==> src/rtl/intr_ctrl_if.sv <==
// Bus between the interrupt sources / CPU and intr_ctrl.
// The master side drives requests and handshakes; the controller is the slave.
interface intr_ctrl_if #(
  parameter int NUM_SRC = 8,
  parameter int VEC_W   = (NUM_SRC > 1) ? $clog2(NUM_SRC) : 1
);

  logic [NUM_SRC-1:0] src;
  logic               trap;
  logic               mask_we;
  logic [NUM_SRC-1:0] mask_wdata;
  logic               ack;
  logic               eoi;
  logic [NUM_SRC-1:0] mask;
  logic [NUM_SRC-1:0] pending;
  logic               irq;
  logic [VEC_W-1:0]   vector;
  logic               is_trap;

  modport master (
    output src, trap, mask_we, mask_wdata, ack, eoi,
    input  mask, pending, irq, vector, is_trap
  );

  modport slave (
    input  src, trap, mask_we, mask_wdata, ack, eoi,
    output mask, pending, irq, vector, is_trap
  );

endinterface

==> src/rtl/intr_ctrl.sv <==
// Interrupt/trap controller: latches requests, masks, arbitrates and handshakes with the CPU.
// Define INTR_CTRL_SYNC_EN to add a 2-flop synchroniser on src and trap.
module intr_ctrl #(
  parameter int                 NUM_SRC   = 8,
  parameter int                 VEC_W     = (NUM_SRC > 1) ? $clog2(NUM_SRC) : 1,
  parameter logic [NUM_SRC-1:0] EDGE_MASK = NUM_SRC'(8'h0F)
) (
  input logic         clk,
  input logic         reset_n,
  intr_ctrl_if.slave  bus
);

  typedef enum logic [1:0] {
    IDLE    = 2'd0,
    REQ     = 2'd1,
    SERVICE = 2'd2
  } state_t;

  state_t             state_q;
  logic               irq_q;
  logic [VEC_W-1:0]   vector_q;
  logic               isTrap_q;

  logic [NUM_SRC-1:0] mask_q;
  logic [NUM_SRC-1:0] pending_q, pending_d;
  logic               trapPend_q, trapPend_d;

  logic [NUM_SRC-1:0] srcIn;
  logic               trapIn;
  logic [NUM_SRC-1:0] srcSamp_q, srcPrev_q;
  logic               trapSamp_q, trapPrev_q;

  logic [NUM_SRC-1:0] srcRise;
  logic               trapRise;
  logic               ackTake;
  logic [NUM_SRC-1:0] cand;
  logic               anyReq;
  logic [VEC_W-1:0]   winIdx;

`ifdef INTR_CTRL_SYNC_EN
  logic [NUM_SRC-1:0] srcMeta_q, srcSync_q;
  logic               trapMeta_q, trapSync_q;

  always_ff @(posedge clk or negedge reset_n) begin
    if (!reset_n) begin
      srcMeta_q  <= '0;
      srcSync_q  <= '0;
      trapMeta_q <= 1'b0;
      trapSync_q <= 1'b0;
    end else begin
      srcMeta_q  <= bus.src;
      srcSync_q  <= srcMeta_q;
      trapMeta_q <= bus.trap;
      trapSync_q <= trapMeta_q;
    end
  end

  assign srcIn  = srcSync_q;
  assign trapIn = trapSync_q;
`else
  assign srcIn  = bus.src;
  assign trapIn = bus.trap;
`endif

  // One sample stage plus history: edges are detected between consecutive samples.
  always_ff @(posedge clk or negedge reset_n) begin
    if (!reset_n) begin
      srcSamp_q  <= '0;
      srcPrev_q  <= '0;
      trapSamp_q <= 1'b0;
      trapPrev_q <= 1'b0;
    end else begin
      srcSamp_q  <= srcIn;
      srcPrev_q  <= srcSamp_q;
      trapSamp_q <= trapIn;
      trapPrev_q <= trapSamp_q;
    end
  end

  assign srcRise  = srcSamp_q & ~srcPrev_q;
  assign trapRise = trapSamp_q & ~trapPrev_q;
  assign ackTake  = (state_q == REQ) && bus.ack;

  // A new edge in the same cycle as the ack-clear wins, so no event is lost.
  always_comb begin
    pending_d = pending_q;
    for (int i = 0; i < NUM_SRC; i++) begin
      pending_d[i] = EDGE_MASK[i]
                   ? (srcRise[i] |
                      (pending_q[i] & ~(ackTake & ~isTrap_q & (vector_q == VEC_W'(i)))))
                   : srcSamp_q[i];
    end
    trapPend_d = trapRise | (trapPend_q & ~(ackTake & isTrap_q));
  end

  always_comb begin
    cand   = pending_q & ~mask_q;
    anyReq = trapPend_q | (|cand);
    winIdx = '0;
    for (int i = NUM_SRC - 1; i >= 0; i--) begin
      if (cand[i]) winIdx = VEC_W'(i);
    end
  end

  always_ff @(posedge clk or negedge reset_n) begin
    if (!reset_n) begin
      pending_q  <= '0;
      trapPend_q <= 1'b0;
      mask_q     <= '1;
    end else begin
      pending_q  <= pending_d;
      trapPend_q <= trapPend_d;
      if (bus.mask_we) mask_q <= bus.mask_wdata;
    end
  end

  // The grant is frozen from IDLE until the CPU acks, whatever arrives meanwhile.
  always_ff @(posedge clk or negedge reset_n) begin
    if (!reset_n) begin
      state_q  <= IDLE;
      irq_q    <= 1'b0;
      vector_q <= '0;
      isTrap_q <= 1'b0;
    end else begin
      case (state_q)
        IDLE: begin
          if (anyReq) begin
            state_q <= REQ;
            irq_q   <= 1'b1;
            if (trapPend_q) begin
              isTrap_q <= 1'b1;
              vector_q <= '0;
            end else begin
              isTrap_q <= 1'b0;
              vector_q <= winIdx;
            end
          end
        end
        REQ: begin
          if (bus.ack) begin
            state_q <= SERVICE;
            irq_q   <= 1'b0;
          end
        end
        SERVICE: begin
          if (bus.eoi) state_q <= IDLE;
        end
        default: begin
          state_q <= IDLE;
          irq_q   <= 1'b0;
        end
      endcase
    end
  end

  assign bus.mask    = mask_q;
  assign bus.pending = pending_q;
  assign bus.irq     = irq_q;
  assign bus.vector  = vector_q;
  assign bus.is_trap = isTrap_q;

endmodule

==> src/flat_wrapper.sv <==
// flat-port wrapper written by rule: the top's interface ports become plain ports
module intr_ctrl_flat 
#(
  parameter int                 NUM_SRC   = 8,
  parameter int                 VEC_W     = (NUM_SRC > 1) ? $clog2(NUM_SRC) : 1,
  parameter logic [NUM_SRC-1:0] EDGE_MASK = NUM_SRC'(8'h0F)
)
  (clk, reset_n, bus_src, bus_trap, bus_mask_we, bus_mask_wdata, bus_ack, bus_eoi, bus_mask, bus_pending, bus_irq, bus_vector, bus_is_trap);
  intr_ctrl_if #(.NUM_SRC(NUM_SRC), .VEC_W(VEC_W)) bus_i ();
  input logic clk;
  input logic reset_n;
  input wire logic [$bits(bus_i.src)-1:0] bus_src;
  input wire logic [$bits(bus_i.trap)-1:0] bus_trap;
  input wire logic [$bits(bus_i.mask_we)-1:0] bus_mask_we;
  input wire logic [$bits(bus_i.mask_wdata)-1:0] bus_mask_wdata;
  input wire logic [$bits(bus_i.ack)-1:0] bus_ack;
  input wire logic [$bits(bus_i.eoi)-1:0] bus_eoi;
  output wire logic [$bits(bus_i.mask)-1:0] bus_mask;
  output wire logic [$bits(bus_i.pending)-1:0] bus_pending;
  output wire logic [$bits(bus_i.irq)-1:0] bus_irq;
  output wire logic [$bits(bus_i.vector)-1:0] bus_vector;
  output wire logic [$bits(bus_i.is_trap)-1:0] bus_is_trap;
  assign bus_i.src = bus_src;
  assign bus_i.trap = bus_trap;
  assign bus_i.mask_we = bus_mask_we;
  assign bus_i.mask_wdata = bus_mask_wdata;
  assign bus_i.ack = bus_ack;
  assign bus_i.eoi = bus_eoi;
  assign bus_mask = bus_i.mask;
  assign bus_pending = bus_i.pending;
  assign bus_irq = bus_i.irq;
  assign bus_vector = bus_i.vector;
  assign bus_is_trap = bus_i.is_trap;
  intr_ctrl #(.NUM_SRC(NUM_SRC), .VEC_W(VEC_W), .EDGE_MASK(EDGE_MASK)) u_core (.clk(clk), .reset_n(reset_n), .bus(bus_i));
endmodule
==> config.mk <==
export PLATFORM = ihp-sg13g2
export DESIGN_NAME = intr_ctrl_flat
export DESIGN_NICKNAME = d
export VERILOG_FILES = /design/src/rtl/intr_ctrl_if.sv /design/src/rtl/intr_ctrl.sv /design/src/flat_wrapper.sv
export SDC_FILE = /design/constraint.sdc
export NUM_CORES = 1
export LEC_CHECK = 0
export BUFFER_PORTS_ARGS = -buffer_cell sg13g2_buf_2
export CAP_MARGIN = 20
export CORE_MARGIN = 25
export CORE_UTILIZATION = 54
export DETAILED_ROUTE_END_ITERATION = 6
export GPL_TIMING_DRIVEN = 0
export MAX_ROUTING_LAYER = Metal4
export PLACE_DENSITY = 0.85
export SLEW_MARGIN = 15
export SYNTH_ARGS = -nofsm -noshare
export SYNTH_HDL_FRONTEND = slang
export SYNTH_SLANG_ARGS = --single-unit
==> constraint.sdc <==
create_clock -name clk -period 2.3 [get_ports clk]
set_input_delay 0.23 -clock clk [delete_from_list [all_inputs] [get_ports clk]]
set_output_delay 0.23 -clock clk [all_outputs]
set_load 0.02 [all_outputs]
==> impl_results.md, run 1 <==
- Status: completed
- Area after DPL: 2990 sq um
- Critical Path RT: between 2 and 2.5 ns
- LEAKAGE: 100 nW
- DR vias/cell: 5.80
- PostCTS Resize Cnt: 0
- Total GRT Usage: 7.04%
- Pre-antenna DRT Iters: 4
- Cts bufs inserted: 9
- Total power divided by cell area: 491 nW/um^2
- Final min period: 1.10 ns
- Multi-input gate area: just under 600 sq um
- Final Hold Viols: 0
- YS warnings: 1
- Period utilization: 47.6%
- Clock network fraction of design power: 14.2%
- DRT Wirelength: approximately 4700 microns
- Row count: 17
- Fin nets: 200
- Reg power frac: 70.1%
- Cells after synthesis: 118
- Max-fanout violation count: 0
- Pint: 1.18 mW
- Fmax: 0.913 GHz
- Area Overhead vs Synth: 20.5%
- PnR Total Power: about 1.5 mW
- Placer congestion estimate: 0.624
- Vias in the first global route: 1,067
- Initial core utilization: between 50% and 60%
- Combinational power share: 15.7%
- Synth cell types: 17
- I/O Buffers: 42
- Post-synthesis xor/xnor area fraction: 0%
- Final setup fails: 0
- Simple-gate area share of the yosys netlist: 8.66%
- Startpoint types: register
- Final antenna-violating net count: 0
- H-tree depth: 3
- Largest family of logic cells by synthesized area: compound AO/OA/AOI/OAI gates
- Post-CTS setup buffers: 0
- Share of cells above drive strength 1: 30.9%
- Unrepaired setup endpoints after global routing: no
- Clock sinks: 38
- 1st-iter DRT viols: between 40 and 50
- Clock transition at path regs: 0.06 ns
- Cts hold-fix bufs: 0
- Final core occ: 70.3%
- Post-DP HPWL: 3710 microns
- Fin cells: 178
- Synthesis-stage register bit count: 38
- Clk root buf: buf_2
- CTS tree: done
- Post-route cell area: 3080 sq um
- Post-synthesis compound-gate area fraction: 13.2%
- Remaining DRCs: 0
- Cell type contributing the most total cell area after synthesis: dfrbpq_1
- Crit-path max FO: 4
- Post-Syn Area: between 2000 and 3000 sq um
- Placed Instances: 167
- CTS max path bufs: 2
- Final TNS setup: 0 ns
- Chip Height: 119 microns
- HP Class: input port to register
- Mux contribution to synthesized area: 1.42%
- Total grt overflow: 0
- Max VDD drop: 3.82 mV
- Post-synth top cells: 38 x dfrbpq_1, 17 x inv_1, 16 x a21oi_1
- Post-synthesis sequential area ratio: 72.8%
- Pin count of the biggest net entering global routing: 9
- Synthesized net count: 140
- Wire length on Metal2: 2690 microns
- Metal4 wire length: 68 microns
- Syn Area/Cell: ~22 sq um
- Die area: 14,100 sq um
- Register area: 1860 sq um
- Final Slew Violations: 0
- Antenna violations before repair: 0
- Setup crit end kind: register
- Slew at the pin with the worst max-slew slack: 0.250 ns
- Core footprint: roughly 4400 sq um
- Via count: 1,032
- CP Data Arrival Time: 1.22 ns
- Most instantiated library cell after synthesis: dfrbpq_1
- I/O Pins: 43
- Final Skew: 0.00938 ns
- Max-capacitance violation count: 0
- Worst-Skew Late Latency: around 0.25 ns
- First-pass GRT wire length: 7450 microns
- Routed length on Metal3: 1970 microns
- Tap Cells: 0
- Slew HR: 90.0%
- Sw Ratio: a little over a fifth
- Die width: 119 microns
- Switch Pwr: 330 uW
- Most used flip-flop cell after synthesis: dfrbpq_1
- Critical setup path kind: register to register
- Fill cells: 197
- Synth top area cells: dfrbpq_1 73%, a21oi_1 5.7%, o21ai_1 4.3%, inv_1 3.6%, nor2_1 2.3%
- Routed len/inst: between 20 and 30 microns
- Yosys top cell area share: ~73%
- ANT cells: 0
cell families (layout without fill, tap and decap cells):
group | count (synthesis) | count (layout)
flops | 38 | 38
compound gates | 35 | 35
simple gates | 25 | 25
buf+inv | 18 | 78
mux | 2 | 2
area by class of cell:
class	count	area share, %
plain buffers	1	0.236
clock buffers	9	2.65
clock inverters	2	0.353
flip-flops and latches	38	60.4
repair buffers	49	14.0
multi-input cells	62	19.3
inverters	17	3.00
metrics by stage:
stage / hold slack [ns] / worst slack [ns]
2_1_floorplan: 0.184 / 1.28
3_3_place_gp: 0.184 / 1.25
3_5_place_dp: 0.184 / 1.23
4_1_cts: 0.0638 / 1.21
5_1_grt: 0.0299 / 1.13
6_report: 0.0722 / 1.20
power groups by stage:
stage	sequential [mW]	clock, mW	combinational (mW)
CTS	1.06	0.221	0.242
global route	1.07	0.250	0.262
floorplan	1.09	0	0.113
global placement	1.07	0	0.230
detailed placement	1.07	0	0.240
finish	1.06	0.215	0.237
registers in the layout, indices dropped and copies added (netlist names):
name / count
u_core.trapPend_q: 1
u_core.bus.vector: 3
u_core.srcPrev_q: 4
u_core.bus.pending: 8
u_core.bus.mask: 8
u_core.srcSamp_q: 8
u_core.trapSamp_q: 1
u_core.state_q: 2
u_core.bus.irq: 1
u_core.trapPrev_q: 1
u_core.bus.is_trap: 1
placed cells by master, fill, tap and decap left out:
cell	Yosys	layout
dfrbpq_1	38	38
o21ai_1	12	12
nor2_1	8	8
buf_1	1	8
a22oi_1	5	5
and2_1	1	1
nand2_1	6	6
nand2b_1	3	3
nor3_2	1	1
a221oi_1	2	2
mux2_1	2	2
a21oi_1	16	16
nand2_2	2	2
buf_2	0	51
inv_1	17	19
nand3b_1	2	2
nand3_1	1	1
nor2_2	1	1
worst max-delay path, stage by stage, from the launching register on:
cell and delay (ns):
dfrbpq_1 0.22, a221oi_1 0.22, nand2_2 0.08, o21ai_1 0.24, mux2_1 0.22
final timing paths:
| check | startpoint | endpoint | slack (ns) | cells after the start |
|---|---|---|---|---|
| setup / recovery | u_core.bus.mask[0]$_DFFE_PN1P_ | u_core.bus.is_trap$_DFFE_PN0P_ | 1.20 | 4 |
| hold / removal | bus_trap | u_core.trapSamp_q$_DFF_PN0_ | 0.07 | 1 |
| setup reg to reg | u_core.bus.mask[0]$_DFFE_PN1P_ | u_core.bus.is_trap$_DFFE_PN0P_ | 1.20 | 4 |
| hold reg to reg | u_core.srcSamp_q[4]$_DFF_PN0_ | u_core.bus.pending[4]$_DFF_PN0_ | 0.19 | 0 |
| max in group asynchronous | reset_n | u_core.srcSamp_q[4]$_DFF_PN0_ | 1.53 | 4 |
| min in group asynchronous | reset_n | u_core.bus.vector[1]$_DFFE_PN0P_ | 0.31 | 2 |
routing by layer:
metal   part of all wire [%]  GRT usage, %
Metal4                   1.4             0
Metal5                     0             -
Metal3                    42          7.19
Metal2                    57          13.9
(Power assumes the default switching activity.)
==> run 2: changes to the inputs <==
Settings changed: ABC_AREA set to 1, CORE_UTILIZATION 54 to 46, PLACE_DENSITY 0.85 to 0.76.
Clock period 2.3 ns to 1 ns, I/O delays scaled along.
==> impl_results.md, run 2 <==
- Status: completed
- Pre-antenna DRT Iters: 4 (unchanged)
- CP Data Arrival Time: 1.00 ns (-0.22 ns)
- Clock transition at path regs: 0.04 ns (-0.02 ns)
- First-pass GRT wire length: 7670 microns (+2.9%)
- Startpoint types: register
- Mux contribution to synthesized area: 0% (-1.4 points)
- Post-synthesis xor/xnor area fraction: 0% (unchanged)
- Setup crit end kind: register
- Final antenna-violating net count: 0 (unchanged)
- Slew at the pin with the worst max-slew slack: 0.222 ns (-0.0280 ns)
- Pin count of the biggest net entering global routing: 9 (unchanged)
- Fmax: 1.09 GHz (+20%)
- Worst-path cell chain: nand2_1 > nand2_2 > inv_1 > nand2_2 > nor2_2 > nor2_2 > o21ai_1
- Post-DP HPWL: 3860 microns (+4.2%)
- Total grt overflow: 0 (unchanged)
- Worst hold slack: 0.0106 ns (-0.0615 ns)
- Total GRT Usage: 6.42% (-0.62 points)
- 1st-iter DRT viols: 80 (+78%)
- Worst Hold Depth: 2 (+1)
- Area Overhead vs Synth: 29.0%
- Most frequent cells in the layout: 42 x buf_2, 37 x dfrbpq_1, 24 x nand2_1
- Final min period: 0.913 ns (-0.182 ns)
- Simple-gate area share of the yosys netlist: 17.2% (+8.6 points)
- CTS max path bufs: 2 (unchanged)
- Chip Height: 126 microns (+6.1%)
- DRT Wirelength: 4970 microns (+5.2%)
- Final Skew: 0.00446 ns (-0.00492 ns)
- Post-CTS setup buffers: 0 (unchanged)
- Final critical-path setup slack: 0.0866 ns (-1.12 ns)
- Hold endpoint: u_core.bus.mask[0]$_DFFE_PN1P_
- Max-capacitance violation count: 0 (unchanged)
- Synthesis-stage register bit count: 38 (unchanged)
- FF-to-FF path depth: 7 (+3)
- Commonest non-fill, non-tap cell in the layout: buf_2
- Cts bufs inserted: 9 (unchanged)
- Slew HR: 91.1% (+1.1 points)
- Syn Area/Cell: 19.3 sq um (-11%)
- Row count: 19 (+2)
- Fin nets: 231 (+16%)
- Max-fanout violation count: 0 (unchanged)
- Reg2reg start: u_core.bus.pending[3]$_DFF_PN0_
- CP max stage cell: dfrbpq_1
- CTS tree: done
- Max VDD drop: 5.84 mV (+53%)
- Die width: 126 microns (+6.1%)
- Share of cells above drive strength 1: 32.1% (+1.2 points)
- Setup Slack @ Placement: -0.106 ns (-1.34 ns)
- Fin cells: 209 (+17%)
- Via count: 1,093 (+5.9%)
- Final Slew Violations: 0 (unchanged)
- Cells after synthesis: 138 (+17%)
- Critical setup path kind: register to register
- Reg power frac: 64.3% (-5.8 points)
- Clock network fraction of design power: 17.6% (+3.4 points)
- Synth cell types: 17 (unchanged)
- Combinational power share: 18.1% (+2.4 points)
- Routed len/inst: 23.8 microns (-10%)
- Vias in the first global route: 1,135 (+6.4%)
- Placer congestion estimate: 0.650 (+4.1%)
- Die area: 15,900 sq um (+13%)
- CP max stage delay: 0.20 ns (-0.04 ns)
- Critical Path Source: u_core.bus.pending[3]$_DFF_PN0_
- DR vias/cell: 5.23 (-9.8%)
- I/O Pins: 43 (unchanged)
- Reg2reg setup slack: 0.09 ns (-1.12 ns)
- Most instantiated library cell after synthesis: dfrbpq_1
- Clock sinks: 38 (unchanged)
- Tap Cells: 0 (unchanged)
- Final setup fails: 0 (unchanged)
- Hold_sp: bus_mask_wdata[0]
- Period utilization: 91.3% (+44 points)
- Post-Syn Area: 2660 sq um (+4.2%)
- Core footprint: 5410 sq um (+24%)
- Crit-path max FO: 5 (+1)
- Cell type contributing the most total cell area after synthesis: dfrbpq_1
- Switch Pwr: 828 uW (+150%)
- Fill cells: 274 (+39%)
- PnR Total Power: 3.75 mW (+150%)
- Critical Path RT: 1.08 ns (-1.35 ns)
- Clk root buf: buf_4
- I/O Buffers: 42 (unchanged)
- Most used flip-flop cell after synthesis: dfrbpq_1
- ANT cells: 0 (unchanged)
- Remaining DRCs: 0 (unchanged)
- Final TNS setup: 0 ns (unchanged)
- Synth top area cells: dfrbpq_1 70%, nand2_1 6.8%, o21ai_1 4.4%, inv_1 4.3%, a21oi_1 3.1%
- LEAKAGE: 145 nW (+45%)
- Yosys top cell area share: 69.9% (-2.9 points)
- Post-synthesis compound-gate area fraction: 7.90% (-5.3 points)
- Pint: 2.92 mW (+150%)
- YS warnings: 1 (unchanged)
- Worst-Skew Late Latency: 0.22 ns (-0.03 ns)
- Antenna violations before repair: 0 (unchanged)
- Placed Instances: 186 (+11%)
- Post-synth top cells: 38 x dfrbpq_1, 25 x nand2_1, 21 x inv_1
- Synthesized net count: 160 (+14%)
- Largest family of logic cells by synthesized area: simple AND/OR/NAND/NOR gates
- Post-synthesis sequential area ratio: 69.9% (-2.9 points)
- Reg2reg end: u_core.bus.is_trap$_DFFE_PN0P_
- H-tree depth: 3 (unchanged)
- Total power divided by cell area: 1090 nW/um^2 (+120%)
- Initial core utilization: 49.2% (-9.2 points)
- Final Hold Viols: 0 (unchanged)
- Sw Ratio: 22.1% (+0.28 points)
- HP Class: input port to register
run 2: changes by cell type after synthesis, moves of 2 or more:
cell      change
inv_1         +4
mux2_1        -2
nand2_1      +19
nor2b_1       +2
a21oi_1       -7
nor2_2        +2
a22oi_1       -4
nor3_1        +2
a221oi_1      -2
nand2_2       +5
run 2: critical path: cells and delay by family, from the launching register on:
kind / cells / cell delay, ns
AND/OR/NAND/NOR: 5 / 0.40
flip-flops: 1 / 0.20
AO/OA/AOI/OAI: 1 / 0.11
buffers and inverters: 1 / 0.05
run 2: area by class of cell:
class / count / area (sq um) / share of cell area (%)
Inverter: 22 / 125 / 3.64
Timing Repair Buffer: 60 / 621 / 18.1
Multi-Input combinational cell: 77 / 679 / 19.7
Clock inverter: 2 / 10.9 / 0.317
Buffer: 1 / 7.26 / 0.211
Sequential cell: 38 / 1860 / 54.2
Clock buffer: 9 / 131 / 3.80
run 2: cell families (layout without fill, tap and decap cells):
logic type | Yosys count | count (layout)
DFF | 38 | 38
buffers and inverters | 23 | 94
and+or+nand+nor | 54 | 54
AOI/OAI and AO/OA | 23 | 23
run 2: through the flow:
| stage | cell area, sq um | utilization (%) |
|---|---|---|
| after floorplan | 2660 | - |
| after global placement | 3040 | 56.3 |
| after detailed placement | 3090 | 57.1 |
| after CTS | 3380 | 62.4 |
| after global routing | 3440 | 63.5 |
| final | 3440 | 63.5 |
run 2: timing repair:
item / in CTS / in global routing
hold endpoints to repair: 9 / 3
gates resized for setup: 0 / 3
setup endpoints to repair: 0 / 1
hold buffers: 9 / 3
run 2: worst max-delay path by stage:
stage,slack (ns),depth (start not counted),endpoint
floorplan,0.18,9,u_core.bus.vector[0]$_DFFE_PN0P_
global placement,0.16,7,u_core.bus.vector[1]$_DFFE_PN0P_
detailed placement,-0.11,4,u_core.bus.pending[6]$_DFF_PN0_
CTS,0.11,6,u_core.bus.is_trap$_DFFE_PN0P_
global route,-0.005,6,u_core.bus.is_trap$_DFFE_PN0P_
finish,0.09,7,u_core.bus.is_trap$_DFFE_PN0P_
run 2: power by group through the flow:
stage | combinational (mW) | sequential [mW] | clock, mW
3_5_place_dp | 0.654 | 2.43 | 0
3_3_place_gp | 0.623 | 2.42 | 0
2_1_floorplan | 0.339 | 2.47 | 0
5_1_grt | 0.756 | 2.43 | 0.740
4_1_cts | 0.680 | 2.41 | 0.677
6_report | 0.677 | 2.41 | 0.660
run 2: per-layer routing:
layer / wire length, microns / part of all wire [%] / global-route usage, % / vias up
Metal5: 0 / 0 / - / -
Metal2: 2970 / 60 / 13.5 / 465
Metal4: 171 / 3.4 / 0 / 0
Metal1: - / - / - / 606
Metal3: 1830 / 37 / 5.91 / 22
==> run 3: changes to the inputs <==
Clock period 1 ns to 0.8 ns, I/O delays scaled along.
==> impl_results.md, run 3 (synthesis gave the netlist of run 2 again) <==
- Status: finished with violations
- Failing checks: negative setup slack
- Sw Ratio: 23.3% (+1.2 points)
- Routed len/inst: 24.2 microns (+1.6%)
- Clock transition at path regs: 0.04 ns (about the same)
- Total power divided by cell area: 1310 nW/um^2 (+20%)
- Fmax: 1.13 GHz (+3.4%)
- Final antenna-violating net count: 0 (unchanged)
- Fill cells: 227 (-17%)
- Final Hold Viols: 0 (unchanged)
- Combinational power share: 21.0% (+2.9 points)
- CTS max path bufs: 2 (unchanged)
- I/O Buffers: 42 (unchanged)
- Remaining DRCs: 0 (unchanged)
- Tap Cells: 0 (unchanged)
- Antenna violations before repair: 0 (unchanged)
- I/O Pins: 43 (unchanged)
- Row count: 19 (unchanged)
- Area Overhead vs Synth: 43.8%
- Clk root buf: buf_4
- Core footprint: 5410 sq um (unchanged)
- Critical Path RT: 0.89 ns (-0.19 ns)
- Max-fanout violation count: 0 (unchanged)
- Vias in the first global route: 1,259 (+11%)
- CTS tree: done
- H-tree depth: 3 (unchanged)
- Pre-antenna DRT Iters: 4 (unchanged)
- Slew at the pin with the worst max-slew slack: 0.225 ns (+0.00228 ns)
- Max VDD drop: 9.30 mV (+59%)
- Clock network fraction of design power: 18.5% (+0.9 points)
- Final critical-path setup slack: -0.0832 ns (-0.170 ns)
- HP Class: input port to register
- LEAKAGE: 133 nW (-8.5%)
- Fin nets: 263 (+14%)
- Total grt overflow: 0 (unchanged)
- Chip Height: 126 microns (unchanged)
- Die area: 15,900 sq um (unchanged)
- Startpoint types: register
- Final min period: 0.883 ns (-0.0302 ns)
- Worst-Skew Late Latency: 0.22 ns (about the same)
- Crit-path max FO: 5 (unchanged)
- Slew HR: 91.0% (about the same)
- Period utilization: 110% (+19 points)
- Commonest non-fill, non-tap cell in the layout: buf_2
- Reg power frac: 60.5% (-3.8 points)
- Post-DP HPWL: 3860 microns (about the same)
- Die width: 126 microns (unchanged)
- ANT cells: 0 (unchanged)
- Setup Slack @ Placement: -0.302 ns (-0.195 ns)
- Final Skew: 0.00701 ns (+0.00255 ns)
- Clock sinks: 38 (unchanged)
- DR vias/cell: 5.36 (+2.4%)
- Most frequent cells in the layout: 44 x buf_2, 37 x buf_1, 22 x inv_1
- Setup crit end kind: register
- First-pass GRT wire length: 8440 microns (+10%)
- Initial core utilization: 49.2% (unchanged)
- Total GRT Usage: 6.89% (+0.47 points)
- Placer congestion estimate: 0.625 (-3.9%)
- Pint: 3.86 mW (+32%)
- Final setup fails: 8 (+8)
- Max-capacitance violation count: 0 (unchanged)
- Critical setup path kind: register to register
- Final Slew Violations: 0 (unchanged)
- DRT Wirelength: 5950 microns (+20%)
- Cts bufs inserted: 9 (unchanged)
- Share of cells above drive strength 1: 40.2% (+8.2 points)
- CP Data Arrival Time: 0.97 ns (-0.03 ns)
- Via count: 1,318 (+21%)
- Pin count of the biggest net entering global routing: 9 (unchanged)
- 1st-iter DRT viols: 113 (+41%)
- Switch Pwr: 1.17 mW (+42%)
- Unrepaired setup endpoints after global routing: yes
- Final TNS setup: -0.366 ns (-0.366 ns)
- Final core occ: 70.8% (+7.3 points)
==> run 3: cell count changes in the layout (fill, tap and decap cells not counted), sizes merged <==
cell and change:
dlygate4sd3 +5, buf +32
==> run 3: area by class of cell <==
type | instances | area [sq um] | area share, %
multi-input cells | 77 | 720 | 18.8
plain buffers | 1 | 7.26 | 0.189
clock inverters | 2 | 10.9 | 0.284
flip-flops and latches | 38 | 1900 | 49.5
inverters | 22 | 127 | 3.32
repair buffers | 92 | 902 | 23.5
clock buffers | 14 | 167 | 4.36
==> run 3: final timing paths <==
| path | start | to | slack [ns] | depth (start not counted) |
|---|---|---|---|---|
| max | u_core.bus.mask[5]$_DFFE_PN1P_ | u_core.bus.is_trap$_DFFE_PN0P_ | -0.08 | 7 |
| min | bus_eoi | u_core.state_q[1]$_DFFE_PN0P_ | 0.009 | 2 |
| max reg2reg | u_core.bus.mask[5]$_DFFE_PN1P_ | u_core.bus.is_trap$_DFFE_PN0P_ | -0.08 | 7 |
| min reg2reg | u_core.srcSamp_q[7]$_DFF_PN0_ | u_core.bus.pending[7]$_DFF_PN0_ | 0.20 | 0 |
| max in group asynchronous | reset_n | u_core.bus.pending[4]$_DFF_PN0_ | 0.10 | 4 |
| min in group asynchronous | reset_n | u_core.state_q[1]$_DFFE_PN0P_ | 0.05 | 1 |
==> run 3: power groups by stage <==
stage                     logic, mW  registers (mW)  clock network (mW)
after floorplan               0.420            3.11                   0
after global placement        0.776            3.04                   0
after detailed placement      0.812            3.05                   0
after CTS                     0.967            3.04               0.941
after global routing           1.15            3.06                1.02
final                          1.06            3.04               0.929
==> run 3: what timing repair did <==
| action | 4_1_cts | 5_1_grt |
|---|---|---|
| pin swaps | 8 | 11 |
| gates cloned | 0 | 0 |
| hold endpoints to repair | 17 | 0 |
| setup endpoints to repair | 17 | 18 |
| hold buffers | 17 | 0 |
| resized for setup | 18 | 9 |
| setup buffers | 12 | 16 |
==> run 3: routing by layer <==
| metal | wire [microns] | GRT usage [%] | part of all wire (%) |
|---|---|---|---|
| Metal2 | 3500 | 14.7 | 59 |
| Metal3 | 2090 | 6.18 | 35 |
| Metal4 | 361 | 0 | 6.1 |
| Metal5 | 0 | - | 0 |
==> run 3: worst max-delay path: stages (launching register included) <==
cell and delay [ns]:
dfrbpq_2 0.20, nand2_2 0.05, nand2_2 0.06, inv_2 0.04
nand2b_1 0.09, nor2_2 0.11, nor2_2 0.10, o21ai_1 0.10
==> run 3: metrics by stage <==
| stage | power (mW) | hold WS (ns) | cells | area [sq um] |
|---|---|---|---|---|
| 2_1_floorplan | 3.53 | 0.112 | 138 | 2680 |
| 3_3_place_gp | 3.81 | 0.171 | 180 | 3060 |
| 3_5_place_dp | 3.86 | 0.171 | 186 | 3100 |
| 4_1_cts | 4.95 | 0.00310 | 231 | 3690 |
| 5_1_grt | 5.24 | 0.00454 | 246 | 3830 |
| 6_report | 5.03 | 0.00866 | 246 | 3830 |
